<file path="config.mk">
export PLATFORM = asap7
export DESIGN_NAME = cla_9bit_flat
export DESIGN_NICKNAME = d
export VERILOG_FILES = /design/src/rtl/cla_9bit_pkg.sv /design/src/rtl/cla_9bit_if.sv /design/src/rtl/cla_4bit_grp.sv /design/src/rtl/cla_9bit.sv /design/src/flat_wrapper.sv
export SDC_FILE = /design/constraint.sdc
export NUM_CORES = 1
export LEC_CHECK = 0
export BUFFER_PORTS_ARGS = -buffer_cell BUFx2_ASAP7_75t_R
export CAP_MARGIN = 30
export CORE_MARGIN = 1
export CORE_UTILIZATION = 53
export CORNER = TC
export CTS_CLUSTER_DIAMETER = 30
export DETAILED_ROUTE_END_ITERATION = 12
export GPL_ROUTABILITY_DRIVEN = 1
export PLACE_DENSITY = 0.85
export SLEW_MARGIN = 20
export SYNTH_ARGS = -nofsm -noshare
export SYNTH_HDL_FRONTEND = slang
export SYNTH_HIERARCHICAL = 1
export SYNTH_MINIMUM_KEEP_SIZE = 0
export SYNTH_SLANG_ARGS = --single-unit
</file>
<file path="constraint.sdc">
# times in ps, capacitances in fF
create_clock -name clk -period 860 [get_ports clk]
set_clock_uncertainty 15 [all_clocks]
set_input_delay 172 -clock clk [delete_from_list [all_inputs] [get_ports clk]]
set_output_delay 172 -clock clk [all_outputs]
set_load 5 [all_outputs]
</file>
<file path="src/rtl/cla_9bit_pkg.sv">
// rtl/cla_9bit_pkg.sv - shared widths for the registered 8-bit carry-lookahead adder
package cla_9bit_pkg;
  localparam int CLA_W   = 8;
  localparam int CLA_GRP = 4;
endpackage

</file>
<file path="src/rtl/cla_9bit_if.sv">
// rtl/cla_9bit_if.sv - operand/result bundle for cla_9bit
interface cla_9bit_if;
  import cla_9bit_pkg::*;

  logic [CLA_W-1:0] A;
  logic [CLA_W-1:0] B;
  logic             Ci;
  logic [CLA_W:0]   Sum;
  logic             Co;

  // Driver of operands, consumer of the registered result
  modport master (output A, output B, output Ci, input Sum, input Co);
  // The adder itself
  modport slave  (input A, input B, input Ci, output Sum, output Co);
endinterface

</file>
<file path="src/rtl/cla_4bit_grp.sv">
// rtl/cla_4bit_grp.sv - 4-bit lookahead group: sum bits plus group generate/propagate
module cla_4bit_grp
  import cla_9bit_pkg::*;
(
  input  logic [CLA_GRP-1:0] a,
  input  logic [CLA_GRP-1:0] b,
  input  logic               cin,
  output logic [CLA_GRP-1:0] s,
  output logic               G,
  output logic               P
);
  logic [CLA_GRP-1:0] g;
  logic [CLA_GRP-1:0] p;
  logic [CLA_GRP-1:0] c;

  // Every internal carry is a flat sum-of-products of g/p/cin, so no carry
  // depends on another carry and the group has no ripple path.
  always_comb begin
    g    = a & b;
    p    = a ^ b;
    c[0] = cin;
    c[1] = g[0] | (p[0] & cin);
    c[2] = g[1] | (p[1] & g[0]) | (p[1] & p[0] & cin);
    c[3] = g[2] | (p[2] & g[1]) | (p[2] & p[1] & g[0]) | (p[2] & p[1] & p[0] & cin);
    s    = p ^ c;
    G    = g[3] | (p[3] & g[2]) | (p[3] & p[2] & g[1]) | (p[3] & p[2] & p[1] & g[0]);
    P    = &p;
  end
endmodule

</file>
<file path="src/rtl/cla_9bit.sv">
// rtl/cla_9bit.sv - registered A+B+Ci using two lookahead groups and a second-level carry unit
module cla_9bit
  import cla_9bit_pkg::*;
(
  input  logic     clk,
  input  logic     rst_n,
  cla_9bit_if.slave bus
);
  logic [CLA_GRP-1:0] s_lo;
  logic [CLA_GRP-1:0] s_hi;
  logic               g_lo;
  logic               p_lo;
  logic               g_hi;
  logic               p_hi;
  logic               c4;
  logic               c8;
  logic [CLA_W:0]     sum_q;

  // Second-level lookahead: both group carries come straight from G/P and Ci.
  always_comb begin
    c4 = g_lo | (p_lo & bus.Ci);
    c8 = g_hi | (p_hi & g_lo) | (p_hi & p_lo & bus.Ci);
  end

  cla_4bit_grp u_grp_lo (
    .a   (bus.A[CLA_GRP-1:0]),
    .b   (bus.B[CLA_GRP-1:0]),
    .cin (bus.Ci),
    .s   (s_lo),
    .G   (g_lo),
    .P   (p_lo)
  );

  cla_4bit_grp u_grp_hi (
    .a   (bus.A[CLA_W-1:CLA_GRP]),
    .b   (bus.B[CLA_W-1:CLA_GRP]),
    .cin (c4),
    .s   (s_hi),
    .G   (g_hi),
    .P   (p_hi)
  );

  // Result register; Co is taken from the same flop as Sum[8] so the two can never disagree.
  always_ff @(posedge clk or negedge rst_n) begin
    if (!rst_n) begin
      sum_q <= '0;
    end else begin
      sum_q <= {c8, s_hi, s_lo};
    end
  end

  assign bus.Sum = sum_q;
  assign bus.Co  = sum_q[CLA_W];
endmodule

</file>
<file path="src/flat_wrapper.sv">
// flat-port wrapper written by rule: the top's interface ports become plain ports
module cla_9bit_flat import cla_9bit_pkg::*;
  (clk, rst_n, bus_A, bus_B, bus_Ci, bus_Sum, bus_Co);
  cla_9bit_if bus_i ();
  input  logic clk;
  input  logic rst_n;
  input wire logic [$bits(bus_i.A)-1:0] bus_A;
  input wire logic [$bits(bus_i.B)-1:0] bus_B;
  input wire logic [$bits(bus_i.Ci)-1:0] bus_Ci;
  output wire logic [$bits(bus_i.Sum)-1:0] bus_Sum;
  output wire logic [$bits(bus_i.Co)-1:0] bus_Co;
  assign bus_i.A = bus_A;
  assign bus_i.B = bus_B;
  assign bus_i.Ci = bus_Ci;
  assign bus_Sum = bus_i.Sum;
  assign bus_Co = bus_i.Co;
  cla_9bit u_core (.clk(clk), .rst_n(rst_n), .bus(bus_i));
endmodule
</file>
Word level (Yosys, flattened, before mapping)
Index checks and enable logic that the tools add are counted.
Word-level totals
  bits of input ports: 19
  logic and storage cells: 62
  output and inout port bits: 10
  register bits: 9
Cells by class
  bitwise gates (word level): 59
  reductions and logical operators: 2
Operators with widths (count)
  1-bit bitwise AND: 32
  1-bit bitwise OR: 21
  4-bit bitwise XOR: 4
  4-bit bitwise AND: 2
  4-bit AND reduction: 2

Depth between registers and ports, before layout
Gate-level depths: netlist of run 1.
  depth in word-level cells: 9
  depth in mapped cells: 9
  mapped depth without buffers: 9

Modules after synthesis
Netlist of run 1, hierarchy kept.
By module, submodules not included
  cla_4bit_grp: times used 2, seq. area each 0.000 um^2, area an instance 2.843 um^2, cells each 24
  cla_9bit: times used 1, seq. area each 3.412 um^2, area an instance 4.126 um^2, cells each 22

Worst setup path before layout of run 1
Ideal clock, no wire load.
  path kind: input-to-reg
  from: input bus_B[0]
  to: register u_core.sum_q[7] (netlist: u_core/bus.Sum[7])
  data arrival time: 398.3 ps
  setup time: 18.9 ps
  path slack: 427.8 ps
  path buffers: 0
  cell stages on the path: 9
  data required time: 826.1 ps
  cell sequence: AND2x2 > MAJx2 > MAJx2 > MAJx2 > AO21x2 > OA21x2 > AND3x1 > OR3x1 > XOR2x2
Between the ends
  cells in the longest elaborated chain, start to end: 7
  elaborated cells between the ends (all ways): 10
  classes of those cells: bitwise: 9; reduce/logical: 1
Ends and longest elaborated chain
  start: declaration: RTL line flat_wrapper.sv:8  | input wire logic [$bits(bus_i.B)-1:0] bus_B;
  4-bit bitwise AND: RTL line cla_4bit_grp.sv:19  | g = a & b;
  1-bit bitwise AND: RTL line cla_4bit_grp.sv:26  | G = g[3] | (p[3] & g[2]) | (p[3] & p[2] & g[1]) | (p[3] & p[2] & p[1] & g[0]);
  1-bit bitwise OR: RTL line cla_4bit_grp.sv:26
  named net u_core.g_lo: RTL line cla_9bit.sv:11  | logic g_lo;
  1-bit bitwise OR: RTL line cla_9bit.sv:21  | c4 = g_lo | (p_lo & bus.Ci);
  named net u_core.c4: RTL line cla_9bit.sv:15  | logic c4;
  1-bit bitwise AND: RTL line cla_4bit_grp.sv:24  | c[3] = g[2] | (p[2] & g[1]) | (p[2] & p[1] & g[0]) | (p[2] & p[1] & p[0] & cin);
  1-bit bitwise OR: RTL line cla_4bit_grp.sv:24
  4-bit bitwise XOR: RTL line cla_4bit_grp.sv:25  | s = p ^ c;
  named net u_core.s_hi[3]: RTL line cla_9bit.sv:10  | logic [CLA_GRP-1:0] s_hi;
  end signal: assignment: RTL line cla_9bit.sv:48  | sum_q <= {c8, s_hi, s_lo};
  end: declaration: RTL line cla_9bit.sv:17  | logic [CLA_W:0] sum_q;
The timed path passes the listed nets, and every way through them passes these cells.

Final worst setup path of run 1
Same ends and word-level chain as after synthesis.

==> results of run 1 <==
[critical path: cells and delay by family]
| kind | cells | cell delay, ps |
|---|---|---|
| compound gates | 2 | 49 |
| fa+ha+maj | 3 | 88 |
| simple gates | 3 | 67 |
| buf+inv | 1 | 19 |
| xor+xnor | 1 | 33 |
[through the flow]
stage	hold WS, ps	cells
after floorplan	136	78
after detailed placement	157	135
after global routing	114	139
after CTS	115	139
after global placement	157	135
final	115	139
[synthesized netlist by cell type]
library cell  instances
XNOR2x2               2
OA21x2                2
NOR2x1                2
AND2x2                4
DFFASRHQNx1           9
XOR2x2               12
AND4x2                2
MAJx2                 8
OA211x2               2
INVx1                15
FAx1                  2
TIEHIx1               1
OR3x1                 2
AO21x2                2
AND3x1                4
BUFx2                 1
[logic make-up after synthesis]
logic type / Yosys count / share of synthesized area (%)
buffers and inverters: 16 / 7.43
XOR/XNOR: 14 / 22.9
other: 1 / 0.446
flip-flops: 9 / 34.8
AO/OA/AOI/OAI: 6 / 6.54
AND/OR/NAND/NOR: 14 / 13.1
adder cells (fa/ha/maj): 10 / 14.9
[worst paths after layout]
| kind | startpoint | to | slack (ps) | cells after the start |
|---|---|---|---|---|
| max | bus_B[0] | u_core/bus.Sum[7] | 435 | 10 |
| min | rst_n | u_core/bus.Sum[1] | 115 | 1 |
| max in group asynchronous | rst_n | u_core/bus.Sum[8] | 702 | 1 |
| min in group clk | bus_Ci | u_core/bus.Sum[0] | 152 | 3 |
[per-layer routing]
layer / routed length (µm) / vias up
M7: 0 / -
M6: 0 / 0
M5: 10 / 0
M4: 17 / 10
M3: 66 / 31
M2: 47 / 358
M1: - / 283
[power by group]
group	internal (W)	switching (W)	total (W)	leakage, nW
clock network	0.00000469	0.00000381	0.00000849	0.273
logic	0.0000101	0.0000112	0.0000212	6.64
registers	0.0000140	0.000000660	0.0000147	1.62
[final cells by class]
class                           instances  area [µm²]  area share, %
Multi-Input combinational cell         44        5.63           42.3
Sequential cell                         9        3.41           25.7
Timing Repair Buffer                   28        2.04           15.4
Tap cell                               30       0.875           6.58
Inverter                               15       0.656           4.93
Tie cell                                9       0.394           2.96
Clock buffer                            4       0.292           2.19
==> impl_results.md, run 1 <==
- Outcome: finished, final reports clean
- Layout Nets: 131
- GPL Wtd Cong: 0.474
- Sum Neg Setup Slack: 0 ps
- Most frequent cells in the layout: 32 x BUFx2, 15 x INVx1, 12 x XOR2x2
- CTS resizes: 0
- Fmax: between 2000 and 2500 MHz
- Total number of vias: 682
- Setup Buffers After CTS: 0
- Sequential-to-total area share from yosys stat: 34.8%
- Worst endpoint data arrival time: 429 ps
- CP cell instances: BUFx2 > AND2x2 > MAJx2 > MAJx2 > MAJx2 > AO21x2 > OA21x2 > AND3x1 > OR3x1 > XOR2x2
- Min cycle time layout: roughly 420 ps
- Largest net degree at the start of global routing: 10
- Mapped Cells: 70
- Post-route DRC: 0
- Post-route ant nets: 0
- Netlist cell types: 16
- Cells taking the most area after synthesis: DFFASRHQNx1 35%, XOR2x2 20%, MAJx2 11%
- Global route overflow: 0
- GR M4 Demand/Resource: 2.89%
- Worst Tran Pin Value: 38.6 ps
- Gr usage total: between 5 and 6%
- Max incr delay on CP: 33 ps
- Port bufs: 28
- Post-DR vias/cell: 4.91
- PD cells: about 3300 nW/µm²
- Worst path slowest cell: XOR2x2
- Synth top area share: between 30% and 40%
- Ys Warns: 35
- CTS Hold Bufs: 0
- Root Driver: BUFx2
- Top cell type by total area after synthesis: DFFASRHQNx1
- Area after DPL: roughly 13 µm²
- M3 Use GR: 9.85%
- RSZ-0062 raised after global routing: no
- DP Worst Slack: 399 ps
- Total power: roughly 0.000044 W
- LEAKAGE: 8.54 nW
- Final HPWL DP: 135 µm
- Hold/Removal Path Class: in2async
- Max FFs per register: 9
- Post-DR wirelength/cell: about 1.0 µm
- Final Hold Viols: 0
- CORE AREA: 17.3 µm²
- Endpoint class of the critical path: register
- Setup ws final: 435 ps
- TritonCTS clock tree: done
- # fillers: 94
- Slew Viols, Final: 0
- DIE WIDTH: 6.30 µm
- Crit share post-route: 49.4%
- Crit path required time: approximately 860 ps
- Max Root-Sink Buffers: 2
- Kind of critical path: in2reg
- Post-synth design cell area: ~9.8 µm²
- Number of global-route vias before repair: just over 700
- DRT Wirelength: about 140 µm
- Crit start category: input port
- Starting Density: 56.8%
- Total CTS buffers: 3
- H-tree depth: 1
- Syn Area/Cell: 0.140 µm²
- Worst IR Drop VDD: 0.00122 V
- M2 global-route usage: 8.49%
- DIE HEIGHT: about 6.3 µm
- Post-synthesis register bit count: 9
- Max cap viols: 0
- Rel. slew slack: 87.9%
- Fin util: 77.0%
- GRT Max-Usage Layer: M3
- Top Ports: 29
- Worst Path Max Fanout: 4
- Finished Cell Area: 13.3 µm²
- Synthesis-to-layout area growth: 35.5%
- Rows: 15
- First-pass DRT Iterations: 2
- First-pass GRT wire length: about 260 µm
- Die area: 39.7 µm²
- Commonest non-fill, non-tap cell in the layout: BUFx2
- Drt first-iter violations: 4
- Final Setup Violations: 0
- Clk pin slew, worst setup/hold paths: approximately 16 ps
- Ant. Diodes: 0
- Crit-path most repeated cell: MAJx2
- Layout cell share with drive strength beyond 1: 60.6%
- Clock Sinks: 9
Note: power is estimated with default switching activity, not from simulation.
==> run 2: changes to the inputs <==
--- a/config.mk
+++ b/config.mk
@@ -8,12 +8,12 @@
 export BUFFER_PORTS_ARGS = -buffer_cell BUFx2_ASAP7_75t_R
 export CAP_MARGIN = 30
 export CORE_MARGIN = 1
-export CORE_UTILIZATION = 53
+export CORE_UTILIZATION = 44
 export CORNER = TC
 export CTS_CLUSTER_DIAMETER = 30
 export DETAILED_ROUTE_END_ITERATION = 12
 export GPL_ROUTABILITY_DRIVEN = 1
-export PLACE_DENSITY = 0.85
+export PLACE_DENSITY = 0.76
 export SLEW_MARGIN = 20
 export SYNTH_ARGS = -nofsm -noshare
 export SYNTH_HDL_FRONTEND = slang
==> constraint.sdc (replaced) <==
# times in ps, capacitances in fF
create_clock -name clk -period 380 [get_ports clk]
set_clock_uncertainty 15 [all_clocks]
set_input_delay 76 -clock clk [delete_from_list [all_inputs] [get_ports clk]]
set_output_delay 76 -clock clk [all_outputs]
set_load 5 [all_outputs]
==> run 2 against run 1 <==
  * Global-route usage down 0.97 points
  * First-iteration DRC count up 75%
  * Wire length down 2.8%
  * Highest routed layer unchanged
  * Via count down 4.8%
  * Non-clock buffer count unchanged
  * Worst setup slack worse by 380 ps
  * Cell area up 0.88%
  * Sequential cell count unchanged
==> impl_results.md, run 2 (synthesis gave the netlist of run 1 again) <==
- CTS resizes: 0 (unchanged)
- Total CTS buffers: 3 (unchanged)
- Most frequent cells in the layout: 32 x BUFx2, 15 x INVx1, 12 x XOR2x2
- Final HPWL DP: 131 µm (-2.6%)
- LEAKAGE: 8.54 nW (unchanged)
- DRT Wirelength: 138 µm (-2.8%)
- Clk pin slew, worst setup/hold paths: 16 ps (about the same)
- CTS Hold Bufs: 0 (unchanged)
- H-tree depth: 1 (unchanged)
- Kind of critical path: in2reg
- DIE WIDTH: 6.72 µm (+6.7%)
- Max incr delay on CP: 33 ps (about the same)
- Outcome: finished, final reports clean
- # fillers: 144 (+53%)
- Final Setup Violations: 0 (unchanged)
- Fmax: 3070 MHz
- Post-route ant nets: 0 (unchanged)
- Die area: 45.2 µm² (+14%)
- Layout cell share with drive strength beyond 1: 60.6% (unchanged)
- Clock Sinks: 9 (unchanged)
- DIE HEIGHT: 6.72 µm (+6.7%)
- TritonCTS clock tree: done
- Min cycle time layout: 326 ps
- Crit share post-route: roughly 86%
- Worst Path Max Fanout: 4 (unchanged)
- Number of global-route vias before repair: 661 (-8.7%)
- Crit path required time: 384 ps (-480 ps)
- Ant. Diodes: 0 (unchanged)
- Endpoint class of the critical path: register
- CORE AREA: 21.3 µm² (+23%)
- Worst Tran Pin Value: 38.1 ps (-0.429 ps)
- Worst IR Drop VDD: 0.00312 V (+160%)
- Slew Viols, Final: 0 (unchanged)
- Drt first-iter violations: 7 (+3)
- Top Ports: 29 (unchanged)
- Worst endpoint data arrival time: 331 ps (-98 ps)
- Post-DR vias/cell: 4.54 (-7.5%)
- Starting Density: 46.0% (-11 points)
- Port bufs: 28 (unchanged)
- Max Root-Sink Buffers: 2 (unchanged)
- Synthesis-to-layout area growth: 36.7%
- Crit start category: input port
- Crit-path most repeated cell: MAJx2
- Layout Nets: 131 (unchanged)
- Root Driver: BUFx2
- Global route overflow: 0 (unchanged)
- Final Hold Viols: 0 (unchanged)
- Post-DR wirelength/cell: 0.965 µm (-5.5%)
- Total number of vias: 649 (-4.8%)
- CP cell instances: BUFx2 > AND2x2 > MAJx2 > MAJx2 > MAJx2 > AO21x2 > OA21x2 > AND3x1 > OR3x1 > XOR2x2
- GPL Wtd Cong: 0.485 (+2.3%)
- Gr usage total: 4.11% (-0.97 points)
- Worst path slowest cell: XOR2x2
- Rel. slew slack: 88.1% (+0.13 points)
- Sum Neg Setup Slack: 0 ps (unchanged)
- Commonest non-fill, non-tap cell in the layout: BUFx2
- First-pass DRT Iterations: 2 (unchanged)
- Post-route DRC: 0 (unchanged)
- PD cells: 7470 nW/µm² (+120%)
- Setup Buffers After CTS: 0 (unchanged)
- Hold_ws: 19.0 ps (-95.8 ps)
- Max FFs per register: 9 (unchanged)
- Largest net degree at the start of global routing: 10 (unchanged)
- RSZ-0062 raised after global routing: no
- Max cap viols: 0 (unchanged)
- Rows: 17 (+2)
- Hold/Removal Path Class: in2async
- First-pass GRT wire length: 234 µm (-11%)
## run 2: worst max-delay path by stage
stage | startpoint | to | slack (ps) | cells past startpoint
6_report | bus_B[0] | u_core/bus.Sum[7] | 54 | 10
4_1_cts | bus_B[0] | u_core/bus.Sum[7] | 54 | 10
2_1_floorplan | bus_B[0] | u_core/bus.Sum[7] | 44 | 9
5_1_grt | bus_B[0] | u_core/bus.Sum[7] | 49 | 10
3_5_place_dp | bus_B[0] | u_core/bus.Sum[7] | 15 | 10
3_3_place_gp | bus_B[0] | u_core/bus.Sum[7] | 19 | 10
## run 2: worst max-delay path, delay by kind of cell
kind,cells,cell delay (ps)
fa+ha+maj,3,87
simple gates,3,67
compound gates,2,48
xor+xnor,1,33
buf+inv,1,19
## run 2: power breakdown
group	internal (W)	switching (W)
registers	0.0000317	0.00000141
clock network	0.0000106	0.00000856
logic	0.0000228	0.0000251
## run 2: per-stage QoR
| stage | std cells | area, µm² | worst slack (ps) | util, % | power, W |
|---|---|---|---|---|---|
| 6_report | 143 | 13.4 | 53.9 | 62.9 | 0.000100 |
| 5_1_grt | 143 | 13.4 | 49.0 | 62.9 | 0.000103 |
| 4_1_cts | 143 | 13.4 | 54.5 | 62.9 | 0.000101 |
| 3_5_place_dp | 139 | 13.1 | 15.3 | 61.6 | 0.0000820 |
| 3_3_place_gp | 139 | 13.1 | 18.7 | 61.6 | 0.0000816 |
| 2_1_floorplan | 78 | 10.2 | 43.8 | - | 0.0000686 |
## run 2: per-layer routing
layer / wire length (µm) / vias to the layer above / GRT usage (%)
M1: - / 284 / -
M2: 41 / 318 / 6.39
M3: 65 / 37 / 7.99
M4: 24 / 10 / 2.82
M5: 6 / 0 / 3.28
M6: 0 / 0 / 0
M7: 0 / - / 0
## run 2: area by class of cell
class	instances	area (µm²)	area share, %
multi-input combinational	44	5.63	42.0
sequential	9	3.41	25.4
timing repair buffer	28	2.04	15.2
tap	34	0.991	7.39
inverter	15	0.656	4.89
tie	9	0.394	2.93
clock buffer	4	0.292	2.17
==> run 3: changes to the inputs <==
--- a/config.mk
+++ b/config.mk
@@ -8,12 +8,12 @@
 export BUFFER_PORTS_ARGS = -buffer_cell BUFx2_ASAP7_75t_R
 export CAP_MARGIN = 30
 export CORE_MARGIN = 1
-export CORE_UTILIZATION = 44
+export CORE_UTILIZATION = 49
 export CORNER = TC
 export CTS_CLUSTER_DIAMETER = 30
 export DETAILED_ROUTE_END_ITERATION = 12
 export GPL_ROUTABILITY_DRIVEN = 1
-export PLACE_DENSITY = 0.76
+export PLACE_DENSITY = 0.8
 export SLEW_MARGIN = 20
 export SYNTH_ARGS = -nofsm -noshare
 export SYNTH_HDL_FRONTEND = slang
==> constraint.sdc (replaced) <==
# times in ps, capacitances in fF
create_clock -name clk -period 340 [get_ports clk]
set_clock_uncertainty 15 [all_clocks]
set_input_delay 68 -clock clk [delete_from_list [all_inputs] [get_ports clk]]
set_output_delay 68 -clock clk [all_outputs]
set_load 5 [all_outputs]
==> run 3 against run 2 <==
  * Critical path depth unchanged
  * Via count increased by 4.6%
  * Clock power increased by 11%
  * First-iteration DRC count increased by 14%
  * Global-route usage increased by 0.71 points
  * Hold slack got worse by 8.2 ps
  * Cell count increased by 0.70%
  * Sequential cell count unchanged
  * Sequential share of layout area decreased by 0.38 points
  * Utilization increased by 8.3 points
==> impl_results.md, run 3 (synthesis gave the netlist of run 1 again) <==
- Post-route DRC: 0 (unchanged)
- Setup Buffers After CTS: 0 (unchanged)
- Global route overflow: 0 (unchanged)
- DRT Wirelength: 149 µm (+8.0%)
- Max incr delay on CP: 33 ps (about the same)
- CTS Hold Bufs: 0 (unchanged)
- Clock Sinks: 9 (unchanged)
- Commonest non-fill, non-tap cell in the layout: BUFx2
- Worst path slowest cell: XOR2x2
- M2 wire length: 46 µm (+12%)
- Final Instance Count excl. Fillers: 144 (+0.70%)
- Kind of critical path: in2reg
- Rel. slew slack: 88.3% (+0.22 points)
- GPL Wtd Cong: 0.487 (+0.58%)
- Final HPWL DP: 141 µm (+7.8%)
- Max cap viols: 0 (unchanged)
- Max Root-Sink Buffers: 2 (unchanged)
- H-tree depth: 1 (unchanged)
- Gr usage total: 4.82% (+0.71 points)
- Worst Path Max Fanout: 3 (-1)
- Crit start category: input port
- Final Hold Viols: 0 (unchanged)
- CP cell instances: BUFx2 > AND2x2 > MAJx2 > MAJx2 > MAJx2 > AO21x2 > OA21x2 > AND3x1 > OR3x1 > XOR2x2
- Total CTS buffers: 3 (unchanged)
- Largest net degree at the start of global routing: 10 (unchanged)
- Post-Place Cells: 140 (+0.72%)
- CTS resizes: 0 (unchanged)
- Endpoint class of the critical path: register
- Number of global-route vias before repair: 733 (+11%)
- Crit path required time: 344 ps (-40 ps)
- Top delay family on crit path: adder cells
- Buf/Inv on CP: 1 (unchanged)
- Layout Nets: 134 (+2.3%)
- Total number of vias: 679 (+4.6%)
- Post-DR vias/cell: 4.72 (+3.9%)
- Crit share post-route: 91.8%
- Sum Neg Setup Slack: 0 ps (unchanged)
- Max FFs per register: 9 (unchanged)
- Post-route ant nets: 0 (unchanged)
- RSZ-0062 raised after global routing: no
- Wire length on M3: 69 µm (+6.2%)
- LEAKAGE: 8.85 nW (+3.7%)
- Final Setup Violations: 0 (unchanged)
- Drt first-iter violations: 8 (+1)
- Clk pin slew, worst setup/hold paths: 16 ps (about the same)
- DP Worst Slack: -9.31 ps (-24.6 ps)
- PD cells: 8330 nW/µm² (+12%)
- Crit-path most repeated cell: MAJx2
- Most frequent cells in the layout: 32 x BUFx2, 15 x INVx1, 12 x XOR2x2
- Die area: 41.9 µm² (-7.2%)
- Worst endpoint data arrival time: 316 ps (-14 ps)
- Fin util: 71.2% (+8.3 points)
- Ant. Diodes: 0 (unchanged)
- Starting Density: 51.3% (+5.3 points)
- Min cycle time layout: 312 ps
- Root Driver: BUFx2
- TritonCTS clock tree: done
- Slew Viols, Final: 0 (unchanged)
- Outcome: finished, final reports clean
- DIE HEIGHT: 6.47 µm (-3.7%)
- Synthesis-to-layout area growth: 38.8%
- Hold/Removal Path Class: in2async
- Layout cell share with drive strength beyond 1: 61.6% (+1.1 points)
- Port bufs: 28 (unchanged)
- Fmax: 3200 MHz
- CORE AREA: 19.1 µm² (-10%)
- Rows: 16 (-1)
- Top Ports: 29 (unchanged)
- WL M4: 21 µm (-13%)
- DIE WIDTH: 6.47 µm (-3.7%)
- Post-DR wirelength/cell: 1.03 µm (+7.2%)
- Setup ws final: 28.0 ps (-25.9 ps)
- Worst Tran Pin Value: 37.4 ps (-0.699 ps)
- First-pass DRT Iterations: 2 (unchanged)
- Worst IR Drop VDD: 0.00292 V (-6.4%)
- First-pass GRT wire length: 258 µm (+10%)
==> run 3: power breakdown <==
part / internal (W) / switching, W / leakage, nW
clock: 0.0000119 / 0.00000955 / 0.273
combinational: 0.0000264 / 0.0000286 / 6.96
sequential: 0.0000354 / 0.00000163 / 1.62
==> run 3: metrics by stage <==
stage / cell area (µm²) / hold slack [ps] / power [W]
after floorplan: 10.2 / 31.8 / 0.0000767
after global placement: 13.3 / 53.3 / 0.0000923
after detailed placement: 13.3 / 53.6 / 0.0000931
after CTS: 13.6 / 10.9 / 0.000114
after global routing: 13.6 / 11.7 / 0.000117
final: 13.6 / 10.8 / 0.000113
==> run 3: area by class of cell <==
class / instances / area [µm²]
Tap cell: 32 / 0.933
Inverter: 15 / 0.656
Fill cell: 119 / 5.51
Clock buffer: 4 / 0.292
Timing Repair Buffer: 31 / 2.30
Multi-Input combinational cell: 44 / 5.63
Tie cell: 9 / 0.394
Sequential cell: 9 / 3.41
==> run 3: per-layer routing <==
| metal | GRT usage, % | up-vias | share of wire (%) |
|---|---|---|---|
| M7 | 0 | - | 0 |
| M6 | 0 | 0 | 0 |
| M3 | 10.2 | 39 | 46 |
| M2 | 7.22 | 341 | 31 |
| M4 | 2.60 | 10 | 14 |
| M5 | 3.79 | 0 | 6.7 |
| M1 | - | 289 | - |
==> run 3: worst max path at each step <==
stage             start                 to  slack (ps)  cells past startpoint
2_1_floorplan  bus_B[0]  u_core/bus.Sum[7]          12                      9
6_report       bus_A[0]  u_core/bus.Sum[7]          28                     10
5_1_grt        bus_A[0]  u_core/bus.Sum[7]          26                     10
3_3_place_gp   bus_A[0]  u_core/bus.Sum[7]          -7                     10
4_1_cts        bus_A[0]  u_core/bus.Sum[7]          29                     10
3_5_place_dp   bus_A[0]  u_core/bus.Sum[7]          -9                     10
